--- src/rtl/freq_meter.sv ---
// freq_meter: counts rising edges of an asynchronous pulse train over a fixed
// gate window of GATE_CYCLES clk cycles and publishes the count at the end of
// each window. Windows run back to back while enable is held high.
module freq_meter #(
    parameter int GATE_CYCLES = 50000000,
    parameter int COUNT_W     = 16,
    parameter int SYNC_STAGES = 2
) (
    input  logic               clk,
    input  logic               rst,
    input  logic               sig_in,
    input  logic               enable,
    output logic [COUNT_W-1:0] result,
    output logic               result_valid,
    output logic               overflow,
    output logic               busy
);

    localparam int GATE_W = (GATE_CYCLES > 2) ? $clog2(GATE_CYCLES) : 1;
    localparam logic [GATE_W-1:0]  GATE_LAST = GATE_W'(GATE_CYCLES - 1);
    localparam logic [COUNT_W-1:0] CNT_MAX   = {COUNT_W{1'b1}};

    typedef enum logic {
        IDLE = 1'b0,
        GATE = 1'b1
    } state_t;

    state_t               state_q, state_d;
    logic [SYNC_STAGES-1:0] sync_q, sync_d;
    logic                 prev_q, prev_d;
    logic [GATE_W-1:0]    gate_cnt_q, gate_cnt_d;
    logic [COUNT_W-1:0]   edge_cnt_q, edge_cnt_d;
    logic                 sat_q, sat_d;
    logic [COUNT_W-1:0]   result_q, result_d;
    logic                 result_valid_q, result_valid_d;
    logic                 overflow_q, overflow_d;

    logic                 sig_sync;
    logic                 sig_rise;
    logic [COUNT_W-1:0]   cnt_inc;
    logic                 sat_inc;

    assign sig_sync = sync_q[SYNC_STAGES-1];
    assign sig_rise = sig_sync & ~prev_q;

    // Synchronizer shift and previous-sample register; these run regardless of enable
    always_comb begin
        sync_d = {sync_q[SYNC_STAGES-2:0], sig_in};
        prev_d = sig_sync;
    end

    // Gate sequencing, saturating edge count and result publication
    always_comb begin
        state_d        = state_q;
        gate_cnt_d     = gate_cnt_q;
        edge_cnt_d     = edge_cnt_q;
        sat_d          = sat_q;
        result_d       = result_q;
        overflow_d     = overflow_q;
        result_valid_d = 1'b0;
        cnt_inc        = edge_cnt_q;
        sat_inc        = sat_q;

        if (sig_rise) begin
            if (edge_cnt_q == CNT_MAX) begin
                sat_inc = 1'b1;
            end else begin
                cnt_inc = edge_cnt_q + 1'b1;
            end
        end

        if (!enable) begin
            state_d    = IDLE;
            gate_cnt_d = '0;
            edge_cnt_d = '0;
            sat_d      = 1'b0;
        end else begin
            // In IDLE gate_cnt is 0, so the cycle enable is first seen is window cycle 0
            state_d = GATE;
            if (gate_cnt_q == GATE_LAST) begin
                result_d       = cnt_inc;
                overflow_d     = sat_inc;
                result_valid_d = 1'b1;
                gate_cnt_d     = '0;
                edge_cnt_d     = '0;
                sat_d          = 1'b0;
            end else begin
                gate_cnt_d = gate_cnt_q + 1'b1;
                edge_cnt_d = cnt_inc;
                sat_d      = sat_inc;
            end
        end
    end

    // State and datapath registers with synchronous reset
    always_ff @(posedge clk) begin
        if (rst) begin
            state_q        <= IDLE;
            sync_q         <= '0;
            prev_q         <= 1'b0;
            gate_cnt_q     <= '0;
            edge_cnt_q     <= '0;
            sat_q          <= 1'b0;
            result_q       <= '0;
            result_valid_q <= 1'b0;
            overflow_q     <= 1'b0;
        end else begin
            state_q        <= state_d;
            sync_q         <= sync_d;
            prev_q         <= prev_d;
            gate_cnt_q     <= gate_cnt_d;
            edge_cnt_q     <= edge_cnt_d;
            sat_q          <= sat_d;
            result_q       <= result_d;
            result_valid_q <= result_valid_d;
            overflow_q     <= overflow_d;
        end
    end

    assign result       = result_q;
    assign result_valid = result_valid_q;
    assign overflow     = overflow_q;
    assign busy         = (state_q == GATE);

endmodule
--- config.mk ---
export PLATFORM = asap7
export DESIGN_NAME = freq_meter
export DESIGN_NICKNAME = d
export VERILOG_FILES = /design/src/rtl/freq_meter.sv
export SDC_FILE = /design/constraint.sdc
export NUM_CORES = 1
export LEC_CHECK = 0
export BUFFER_PORTS_ARGS = -buffer_cell BUFx2_ASAP7_75t_R
export CORE_MARGIN = 1
export CORE_UTILIZATION = 25
export CORNER = TC
export DETAILED_ROUTE_END_ITERATION = 16
export RECOVER_POWER = 50
export SYNTH_ARGS = -nofsm -noshare
export SYNTH_HDL_FRONTEND = slang
export SYNTH_SLANG_ARGS = --single-unit
--- constraint.sdc ---
# times in ps, capacitances in fF
create_clock -name clk -period 291 [get_ports clk]
set_clock_uncertainty 5 [all_clocks]
set_input_delay 58.2 -clock clk [delete_from_list [all_inputs] [get_ports clk]]
set_output_delay 58.2 -clock clk [all_outputs]
set_load 3 [all_outputs]
# Word level (Yosys, flattened, before mapping)
# Index checks and enable logic that the tools add are counted.
# op_classes
muxes,6
n_reduce_logical,3
n_bitwise,3
n_addsub,2
eq_ne,2
# op_table
operator,count
2-to-1 mux 16 bit,2
"adder 26 x 1 -> 26 bit, second input constant",1
"== test 26 bit, second input constant",1
"adder 16 x 1 -> 16 bit, second input constant",1
"== test 16 bit, second input constant",1
2-to-1 mux 1 bit,4
OR reduction 3 bit,1
inverter 1 bit,2
AND reduction 2 bit,1
OR reduction 2 bit,1
AND 1 bit,1
# word_totals
register_bits,65
inputBits,4
wordCells,25
output_inout_bits,19

# Depth between registers and ports, before layout
# Gate-level depths: netlist (run 1).
# depth
depth_word,3
ltp_mapped,6
ltp_nobuf,5

# Worst setup path before layout (run 1)
# OpenSTA, ideal clock, no wires.
# synth_timing
path_kind,reg-to-reg
from,register gate_cnt_q[0]
to,"register result_q[14], in the netlist result[14]"
t_arrival_ps,301.2
path_buffers,1
path_slack_ps,-36.8
required_time_ps,264.4
setup_ps,21.6
period_less_slack_ps,327.8
path_stages_with_launch,7
cell_sequence,DFFHQNx1 -> OR5x1 -> OR3x2 -> OR5x2 -> BUFx6f -> OR2x2 -> OAI22x1
# synth_between
elab_chain_cells,2
# synth_lines
element,line_no,rtl
start: declaration,31,"logic [GATE_W-1:0] gate_cnt_q, gate_cnt_d;"
start signal: assignment,111,gate_cnt_q <= gate_cnt_d;
== test 26 bit,80,if (gate_cnt_q == GATE_LAST) begin
AND reduction 2 bit (no source line),n/a,
end signal: assignment,114,result_q <= result_d;
end: declaration,34,"logic [COUNT_W-1:0] result_q, result_d;"
# No other way between the ends.
# A chain may end at the register's enable or synchronous reset.

# Worst setup path in the final report (run 1)
# layout_timing
from,register gate_cnt_q[4]
to,"register result_q[12], in the netlist result[12]"
# Same word-level chain as after synthesis.

==> results of run 1 <==
==> per-stage QoR <==
stage | setup TNS [ps] | power [µW] | instance area (µm²) | hold slack (ps)
after detailed placement | -166 | 289 | 50.8 | 44.3
after global routing | -373 | 554 | 54.6 | 2.53
final | -127 | 542 | 54.6 | 7.59
after global placement | -122 | 289 | 50.8 | 44.1
after floorplan | -1134 | 287 | 42.9 | 43.8
after CTS | -130 | 544 | 53.7 | 5.87
==> timing repair <==
action,4_1_cts,5_1_grt
pin swaps,7,9
setup buffers,3,5
endpoints found under the setup margin,41,44
cloned,1,1
hold endpoints to repair,0,0
gates resized for setup,3,8
==> kinds of logic (layout without fill, tap and decap cells) <==
family	count (synthesis)	after routing	share of synthesized area, %
and+or+nand+nor	138	139	30.6
DFF	65	65	45.4
buffers and inverters	45	134	6.43
AOI/OAI and AO/OA	44	44	11.8
xor gates and xnor gates	15	15	5.77
==> cells in the mapped netlist, drive strengths merged <==
cell    instances
DFFHQN         65
INV            35
AND3           28
AND2           25
OR4            21
OR3            17
NOR2           16
OAI21          14
AO21           13
NAND2          13
OR2            11
BUF            10
XOR2           10
OA211           7
XNOR2           5
AOI21           4
OR5             4
AOI211          2
OAI22           2
AND4            1
AND5            1
AO32            1
NOR3            1
OA21            1
==> metal layers <==
layer / track usage (%) / up-vias / share of wire, %
M1: - / 1212 / -
M2: 9.59 / 1544 / 42
M3: 8.78 / 81 / 50
M4: 1.63 / 26 / 5.1
M5: 1.24 / 0 / 2.2
M6: 0 / 0 / 0
M7: 0 / - / 0
==> layout by cell type, fill, tap and decap left out, drive strengths merged <==
cell	Yosys	routed
AOI21	4	4
AND5	1	1
DFFHQN	65	65
NOR3	1	1
AND3	28	28
OA21	1	1
BUF	10	98
XNOR2	5	5
NOR2	16	16
NAND2	13	13
AND4	1	1
AO32	1	1
OR4	21	21
XOR2	10	10
AND2	25	26
OAI21	14	14
INV	35	36
OR2	11	11
OR3	17	17
OR5	4	4
OA211	7	7
AOI211	2	2
OAI22	2	2
AO21	13	13
==> cell type report <==
type | instances | area [µm²] | area share, %
repair buffers | 83 | 7.68 | 14.1
clock buffers | 15 | 2.39 | 4.38
flip-flops and latches | 65 | 19.0 | 34.7
multi-input cells | 198 | 21.2 | 38.9
inverters | 35 | 1.53 | 2.80
well taps | 94 | 2.74 | 5.02
clock inverters | 1 | 0.0729 | 0.133
==> final timing paths <==
kind	slack [ps]	cells past startpoint	end
worst max-delay path	-13	6	result[12]$_SDFFE_PP0P_
worst min-delay path	8	2	sync_q[0]$_SDFF_PP0_
worst max register to register	-13	6	result[12]$_SDFFE_PP0P_
worst min register to register	44	1	sync_q[1]$_SDFF_PP0_
==> state kept, by name, indices dropped and copies added, names as in the netlist <==
register	flops
gate_cnt_q	26
result_valid	1
busy	1
sat_q	1
overflow	1
prev_q	1
result	16
sync_q	2
edge_cnt_q	16
==> power groups by stage <==
stage | clock [µW] | combinational, µW | sequential (µW)
3_5_place_dp | 0 | 13.4 | 276
4_1_cts | 265 | 14.3 | 265
5_1_grt | 273 | 16.5 | 264
3_3_place_gp | 0 | 13.2 | 276
6_report | 261 | 15.6 | 265
2_1_floorplan | 0 | 11.0 | 276
==> impl_metrics.csv, run 1 <==
group,metric,value,unit
critical_path,critPathArrivalTime,349,ps
power_and_ir_drop,ir_drop,0.00284,V
critical_path,path_buf_inv,1,
yosys,seq_area_frac_synth,45.4,%
clocking,root_buffer,"BUFx4",
yosys,syn-instance-count,307,
power_and_ir_drop,power_density,9920,nW/µm²
power_and_ir_drop,intPower,434,µW
critical_path,worst_r2r_startpoint,"gate_cnt_q[4]$_SDFF_PP0_",
hold_path,hold_class,"input port to flip-flop",
clocking,numCtsBuffers,9,
status,violations,"negative setup slack",
cells_and_area,syn_to_final_growth,30.9,%
critical_path,crit_family,"simple AND/OR/NAND/NOR gates",
yosys,ys_seq_elements,65,
timing,tightest_slew,64.1,ps
clocking,htree_levels,3,
power_and_ir_drop,combPwrFrac,2.9,%
critical_path,crit_fanout,13,
status,status,"finished, violations left",
route,drc,0,
yosys,ys_types,31,
power_and_ir_drop,p_seq_share,48.8,%
route,wl,770,µm
cells_and_area,finish.utilization,33.5,%
route,vias_per_cell,5.83,
yosys,synth.area.top_cells,"DFFHQNx1 45%, AND3x1 5.9%, OR4x1 4.9%",
yosys,avgSynthCellArea,0.136,µm²
grt,grt_overflow,0,
die,core,163,µm²
critical_path,required,336,ps
timing,hold_viol,0,
hold_path,hp-start,"sig_in",
grt,grt_max_degree,15,
critical_path,crit_chain,"OR5x1 > OR3x2 > OR5x2 > BUFx6f > NAND2x1 > OA211x2",
yosys,ys_warn_count,1,
clocking,clk-insertion-delay-late,62,ps
route,vias,2863,
yosys,synth_area,41.7,µm²
route,routedWlPerCell,1.57,µm
route,drt_first_pass_iters,2,
clocking,clock_path_buffers,2,
yosys,synth_fp_nets,311,
timing,maxSlewHeadroom,80.0,%
die,die_w,14.9,µm
timing,fin_crit_sh,105,%
placed_design,gp_congestion,0.495,
grt,grt_pass1_vias,2809,
clocking,cts_sinks,65,
die,floorplan.die_area,223,µm²
power_and_ir_drop,p_clk_share,48.3,%
timing,period_minus_slack,304,ps
cells_and_area,final_layout_size_suffix_gt1_share,41.6,%
yosys,synth.top_cell.area_share,45.4,%
clocking,tritoncts,"done",
route,wl_m4,39,µm
yosys,synth.largest_area_cell,"DFFHQNx1",
cells_and_area,final_nets,396,
route,ant_nets,0,
cells_and_area,diodes,0,
timing,fmax,3290,MHz
grt,grt_pass1_wl,1.28,mm
placed_design,pre_cts_ws,-17.4,ps
critical_path,cp-end-kind,"flip-flop",
power_and_ir_drop,total_leakage_power,0.0605,µW
route,wl_m3,387,µm
die,row_count,47,
critical_path,start_kind,"flip-flop",
timing,finalMaxSlewViolations,0,
critical_path,critPathMaxStageDelay,61,ps
critical_path,worstSetupPathType,"flip-flop to flip-flop",
clocking,clk_pin_slew,22,ps
route,wl_m2,326,µm
job,cap_violations,0,
route,drtIter0Drc,42,
power_and_ir_drop,p_switching,108,µW
placed_design,port_buffers,22,
grt,grt_use_total,4.37,%
die,fp.dieH,14.9,µm
placed_design,dpl.hpwl,561,µm
die,initial_utilization,25.6,%
die,ios,23,
critical_path,slowest_stage,"OR5x2",
cells_and_area,fin_cells,491,
timing,rsz0062_at_grt,"yes",
timing,setup_slack,-13.2,ps
placed_design,dp.cells,465,
cells_and_area,fillerInstances,739,
clocking,cts_hold_buf,0,
power_and_ir_drop,sw_frac_of_total,19.9,%
timing,setup_violations,25,
critical_path,crit_start,"gate_cnt_q[4]$_SDFF_PP0_",
(Power assumes the default switching activity.)
==> inputs of run 2 (changes only) <==
- CORE_MARGIN: 1 -> 2
==> run 2 against run 1 <==
  * The flow still finishes with violations (negative setup slack)
  * Flip-flop and latch count stayed put
  * Via count decreased by 1.8%
  * Largest power group unchanged
  * Non-clock buffer count down 2
  * First-iteration DRC count is 14% lower
  * Setup slack worse by 4.4 ps
  * Highest routed layer unchanged
  * Global-route usage fell by 0.79 points
  * Clock power shrank 20%
  * Combinational power about the same
==> impl_metrics.csv, run 2 (synthesized netlist as in run 1, its figures left out) <==
group,metric,value,unit
grt,grt_overflow,0,
cells_and_area,mostFrequentLayoutCells,"65 x DFFHQNx1, 49 x BUFx3, 35 x INVx1, 28 x AND3x1, 25 x BUFx2",
route,drtIter0Drc,36,
timing,setup_slack,-17.6,ps
timing,hold_viol,0,
clocking,tritoncts,"done",
placed_design,port_buffers,22,
timing,fmax,3240,MHz
route,wl,785,µm
timing,period_minus_slack,309,ps
placed_design,gp_congestion,0.503,
die,core,163,µm²
die,row_count,47,
critical_path,start_kind,"flip-flop",
cells_and_area,largest_reg_flops,26,
placed_design,dpl-instance-area,51.1,µm²
grt,grt_pass1_vias,2785,
power_and_ir_drop,finalPower,491,µW
timing,finalMaxSlewViolations,0,
cells_and_area,final_nets,394,
grt,grt_pass1_wl,1.30,mm
cells_and_area,syn_to_final_growth,28.7,%
critical_path,cp-end-kind,"flip-flop",
timing,tightest_slew,59.8,ps
critical_path,crit_family,"simple AND/OR/NAND/NOR gates",
critical_path,slowest_stage,"OR5x1",
cells_and_area,layout_commonest_cell,"DFFHQNx1",
route,drc,0,
clocking,htree_levels,3,
status,status,"finished, violations left",
clocking,clk-insertion-delay-late,63,ps
critical_path,worstSetupPathType,"flip-flop to flip-flop",
die,fp.dieH,16.9,µm
timing,fin_crit_sh,106,%
route,vias_per_cell,5.75,
cells_and_area,diodes,0,
placed_design,pre_cts_ws,-20.9,ps
critical_path,critPathArrivalTime,354,ps
cells_and_area,final_layout_size_suffix_gt1_share,41.3,%
route,routedWlPerCell,1.61,µm
critical_path,crit_chain,"OR5x1 > OR3x2 > OR5x2 > BUFx6f > NAND2x1 > OA211x2",
critical_path,critPathMaxStageDelay,61,ps
grt,grt_use_total,3.58,%
placed_design,dpl.hpwl,597,µm
route,vias,2811,
timing,holdWs,7.57,ps
status,violations,"negative setup slack",
hold_path,hold_class,"input port to flip-flop",
power_and_ir_drop,ir_drop,0.00232,V
cells_and_area,postLayoutCellArea,53.7,µm²
timing,finalSetupTns,-487,ps
die,floorplan.die_area,286,µm²
clocking,numCtsBuffers,9,
power_and_ir_drop,total_leakage_power,0.0584,µW
grt,grt_max_degree,15,
clocking,cts_sinks,65,
die,ios,23,
clocking,clock_path_buffers,2,
die,die_w,16.9,µm
power_and_ir_drop,power_density,9130,nW/µm²
timing,maxSlewHeadroom,81.3,%
cells_and_area,largest-register,"gate_cnt_q",
critical_path,required,336,ps
timing,setup_violations,45,
critical_path,path_buf_inv,1,
die,initial_utilization,25.6,%
timing,rsz0062_at_grt,"yes",
route,drt_first_pass_iters,3,
critical_path,crit_fanout,13,
clocking,clk_pin_slew,21,ps
job,cap_violations,0,
clocking,root_buffer,"BUFx4",
route,ant_nets,0,
[run 2: cell count changes in the layout (fill, tap and decap cells not counted)]
cell     delta
BUFx10      +1
BUFx6f      +2
BUFx2       +1
BUFx3       -2
AND2x2      -1
INVx3       -1
BUFx12f     -2
BUFx24      -2
BUFx4f      +1
AND2x4      +1
[run 2: layer usage]
layer | vias to the layer above | GRT usage, % | wire length, µm
M7 | - | 0 | 0
M6 | 0 | 0 | 0
M5 | 0 | 1.05 | 18
M4 | 25 | 1.65 | 47
M3 | 81 | 7.66 | 411
M2 | 1497 | 6.94 | 306
M1 | 1208 | - | -
[run 2: layout make-up]
type	count	area [µm²]
sequential	65	19.0
inverter	35	1.53
timing repair buffer	81	7.28
clock buffer	16	1.91
tap	94	2.74
fill	758	109
multi-input combinational	198	21.3
[run 2: path summary, 6_finish.rpt]
kind / from / end / slack [ps] / depth (start not counted)
min reg2reg: sync_q[0]$_SDFF_PP0_ / sync_q[1]$_SDFF_PP0_ / 41 / 1
max reg2reg: gate_cnt_q[0]$_SDFF_PP0_ / result[12]$_SDFFE_PP0P_ / -18 / 6
max: gate_cnt_q[0]$_SDFF_PP0_ / result[12]$_SDFFE_PP0P_ / -18 / 6
min: sig_in / sync_q[0]$_SDFF_PP0_ / 8 / 2
[run 2: power breakdown]
| group | switching [µW] | internal, µW | total [µW] |
|---|---|---|---|
| registers | 0.753 | 264 | 265 |
| clock network | 92.5 | 117 | 210 |
| logic | 8.77 | 6.92 | 15.7 |
| total | 102 | 388 | 491 |
[run 2: timing repair]
item,4_1_cts,5_1_grt
cloned,1,0
gates resized for setup,6,2
pin swaps,10,4
setup endpoints to repair,46,51
hold buffers,0,0
endpoints found under the hold margin,0,0
setup buffers,4,0
[run 2: stage by stage]
step	util [%]	instances
after CTS	32.9	489
final	32.9	489
after global placement	31.3	468
after floorplan	-	307
after detailed placement	31.3	468
after global routing	32.9	489
==> inputs of run 3 (changes only) <==
- CORE_ASPECT_RATIO: not set -> 1.25
- RECOVER_POWER: 50 -> 25
==> run 3 against run 2 <==
  * The run still ends with negative setup slack unresolved
  * Worst hold slack better by 2.2 ps
  * Utilization rose by 0.44 points
  * Register-to-register slack gained 3 ps
  * Largest cell class unchanged
==> impl_metrics.csv, run 3 (synthesized netlist as in run 1, its figures left out) <==
group,metric,value,unit
cells_and_area,multi_input_area,21.3,µm²
timing,finalMaxSlewViolations,0,
power_and_ir_drop,intPower,367,µW
cells_and_area,fillerInstances,797,
cells_and_area,fin_cells,498,
placed_design,dpl.hpwl,599,µm
grt,grt_pass1_vias,2787,
critical_path,start_kind,"flip-flop",
critical_path,required,336,ps
cells_and_area,final_layout_size_suffix_gt1_share,41.1,%
status,status,"finished, violations left",
timing,period_minus_slack,306,ps
power_and_ir_drop,total_leakage_power,0.0586,µW
timing,fin_crit_sh,105,%
clocking,clk_pin_slew,22,ps
clocking,clock_path_buffers,2,
timing,tightest_slew,56.4,ps
cells_and_area,largest_reg_flops,26,
die,floorplan.die_area,287,µm²
die,row_count,52,
power_and_ir_drop,sw_frac_of_total,21.8,%
cells_and_area,final_nets,394,
critical_path,crit_chain,"OR5x1 > OR3x2 > OR5x2 > BUFx12f > NAND2x1 > OA211x2",
placed_design,pre_cts_ws,-20.0,ps
critical_path,crit_cells,6,
placed_design,gp_congestion,0.511,
cells_and_area,syn_to_final_growth,29.1,%
timing,holdWs,9.73,ps
power_and_ir_drop,p_clk_share,40.3,%
route,wl,796,µm
placed_design,dpl-instance-area,51.0,µm²
cells_and_area,diodes,0,
grt,grt_pass1_wl,1.29,mm
die,initial_utilization,25.8,%
route,drtIter0Drc,35,
critical_path,rr_worst_depth,6,
route,vias_per_cell,5.69,
timing,maxSlewHeadroom,82.4,%
timing,rsz0062_at_grt,"yes",
clocking,htree_levels,3,
power_and_ir_drop,ir_drop,0.00220,V
grt,grt_overflow,0,
power_and_ir_drop,power_density,8710,nW/µm²
timing,setup_slack,-15.0,ps
route,vias,2834,
grt,grt.busiest_layer,"M3",
placed_design,port_buffers,22,
critical_path,worstSetupPathType,"flip-flop to flip-flop",
die,fp.dieH,18.4,µm
cells_and_area,register_area,19.0,µm²
critical_path,cp-end-kind,"flip-flop",
power_and_ir_drop,p_seq_share,56.4,%
grt,grt.m4_usage,1.21,%
critical_path,slowest_stage,"OR5x2",
critical_path,crit_fanout,19,
timing,setup_violations,41,
cells_and_area,postLayoutCellArea,53.9,µm²
job,cap_violations,0,
clocking,numCtsBuffers,9,
clocking,clk-insertion-delay-late,63,ps
cells_and_area,largest-register,"gate_cnt_q",
placed_design,dp.cells,476,
clocking,root_buffer,"BUFx4",
route,ant_nets,0,
critical_path,path_buf_inv,1,
die,core,161,µm²
clocking,cts_sinks,65,
clocking,tritoncts,"done",
status,violations,"negative setup slack",
route,routedWlPerCell,1.60,µm
critical_path,critPathArrivalTime,351,ps
grt,grt_use_total,3.55,%
route,drc,0,
power_and_ir_drop,combPwrFrac,3.3,%
hold_path,min_path_cells,2,
critical_path,critPathMaxStageDelay,61,ps
die,die_w,15.6,µm
critical_path,crit_family,"simple AND/OR/NAND/NOR gates",
timing,fmax,3270,MHz
hold_path,hold_class,"input port to flip-flop",
power_and_ir_drop,p_switching,102,µW
route,drt_first_pass_iters,4,
cells_and_area,mostFrequentLayoutCells,"65 x DFFHQNx1, 50 x BUFx3, 35 x INVx1, 28 x AND3x1, 23 x BUFx2",
cells_and_area,layout_commonest_cell,"DFFHQNx1",
grt,grtUsagem3,7.65,%
timing,hold_viol,0,
grt,grt_max_degree,20,
power_and_ir_drop,finalPower,469,µW
grt,use_m2,6.59,%
die,ios,23,
run 3: changes by cell type in the layout (fill, tap and decap cells not counted), sizes merged:
| cell | change |
|---|---|
| BUF | -2 |
| INV | +1 |
run 3: power groups by stage:
stage	registers (µW)	clock network, µW	logic (µW)
5_1_grt	265	200	16.4
6_report	265	189	15.6
4_1_cts	265	191	15.3
3_3_place_gp	276	0	13.4
2_1_floorplan	276	0	11.0
3_5_place_dp	276	0	13.6
run 3: routing by layer:
metal / wire (µm) / vias to the layer above
M1: - / 1207
M2: 301 / 1518
M3: 431 / 74
M4: 34 / 35
M5: 28 / 0
M6: 0 / 0
M7: 0 / -
run 3: area by class of cell:
class	instances	share of cell area, %
clock buffer	14	2.95
tap	104	5.63
multi-input combinational	198	39.4
timing repair buffer	81	13.8
inverter	35	2.84
clock inverter	1	0.135
sequential	65	35.2
run 3: stage by stage:
step | setup TNS, ps | utilization, %
final | -247 | 33.4
after global routing | -539 | 33.4
after CTS | -171 | 33.1
after detailed placement | -215 | 31.6
after global placement | -113 | 31.6
after floorplan | -1134 | -
run 3: final timing paths:
path | to | slack [ps] | from
worst max-delay path | result[13]$_SDFFE_PP0P_ | -15 | gate_cnt_q[4]$_SDFF_PP0_
worst min-delay path | sync_q[0]$_SDFF_PP0_ | 10 | sig_in
worst max register to register | result[13]$_SDFFE_PP0P_ | -15 | gate_cnt_q[4]$_SDFF_PP0_
worst min register to register | sync_q[1]$_SDFF_PP0_ | 42 | sync_q[0]$_SDFF_PP0_
run 3: timing repair:
item                                    4_1_cts  5_1_grt
cloned                                        1        0
endpoints found under the setup margin       39       48
pin swaps                                    12       10
setup buffers                                 3        3
hold buffers                                  0        0
resized for setup                             7        6
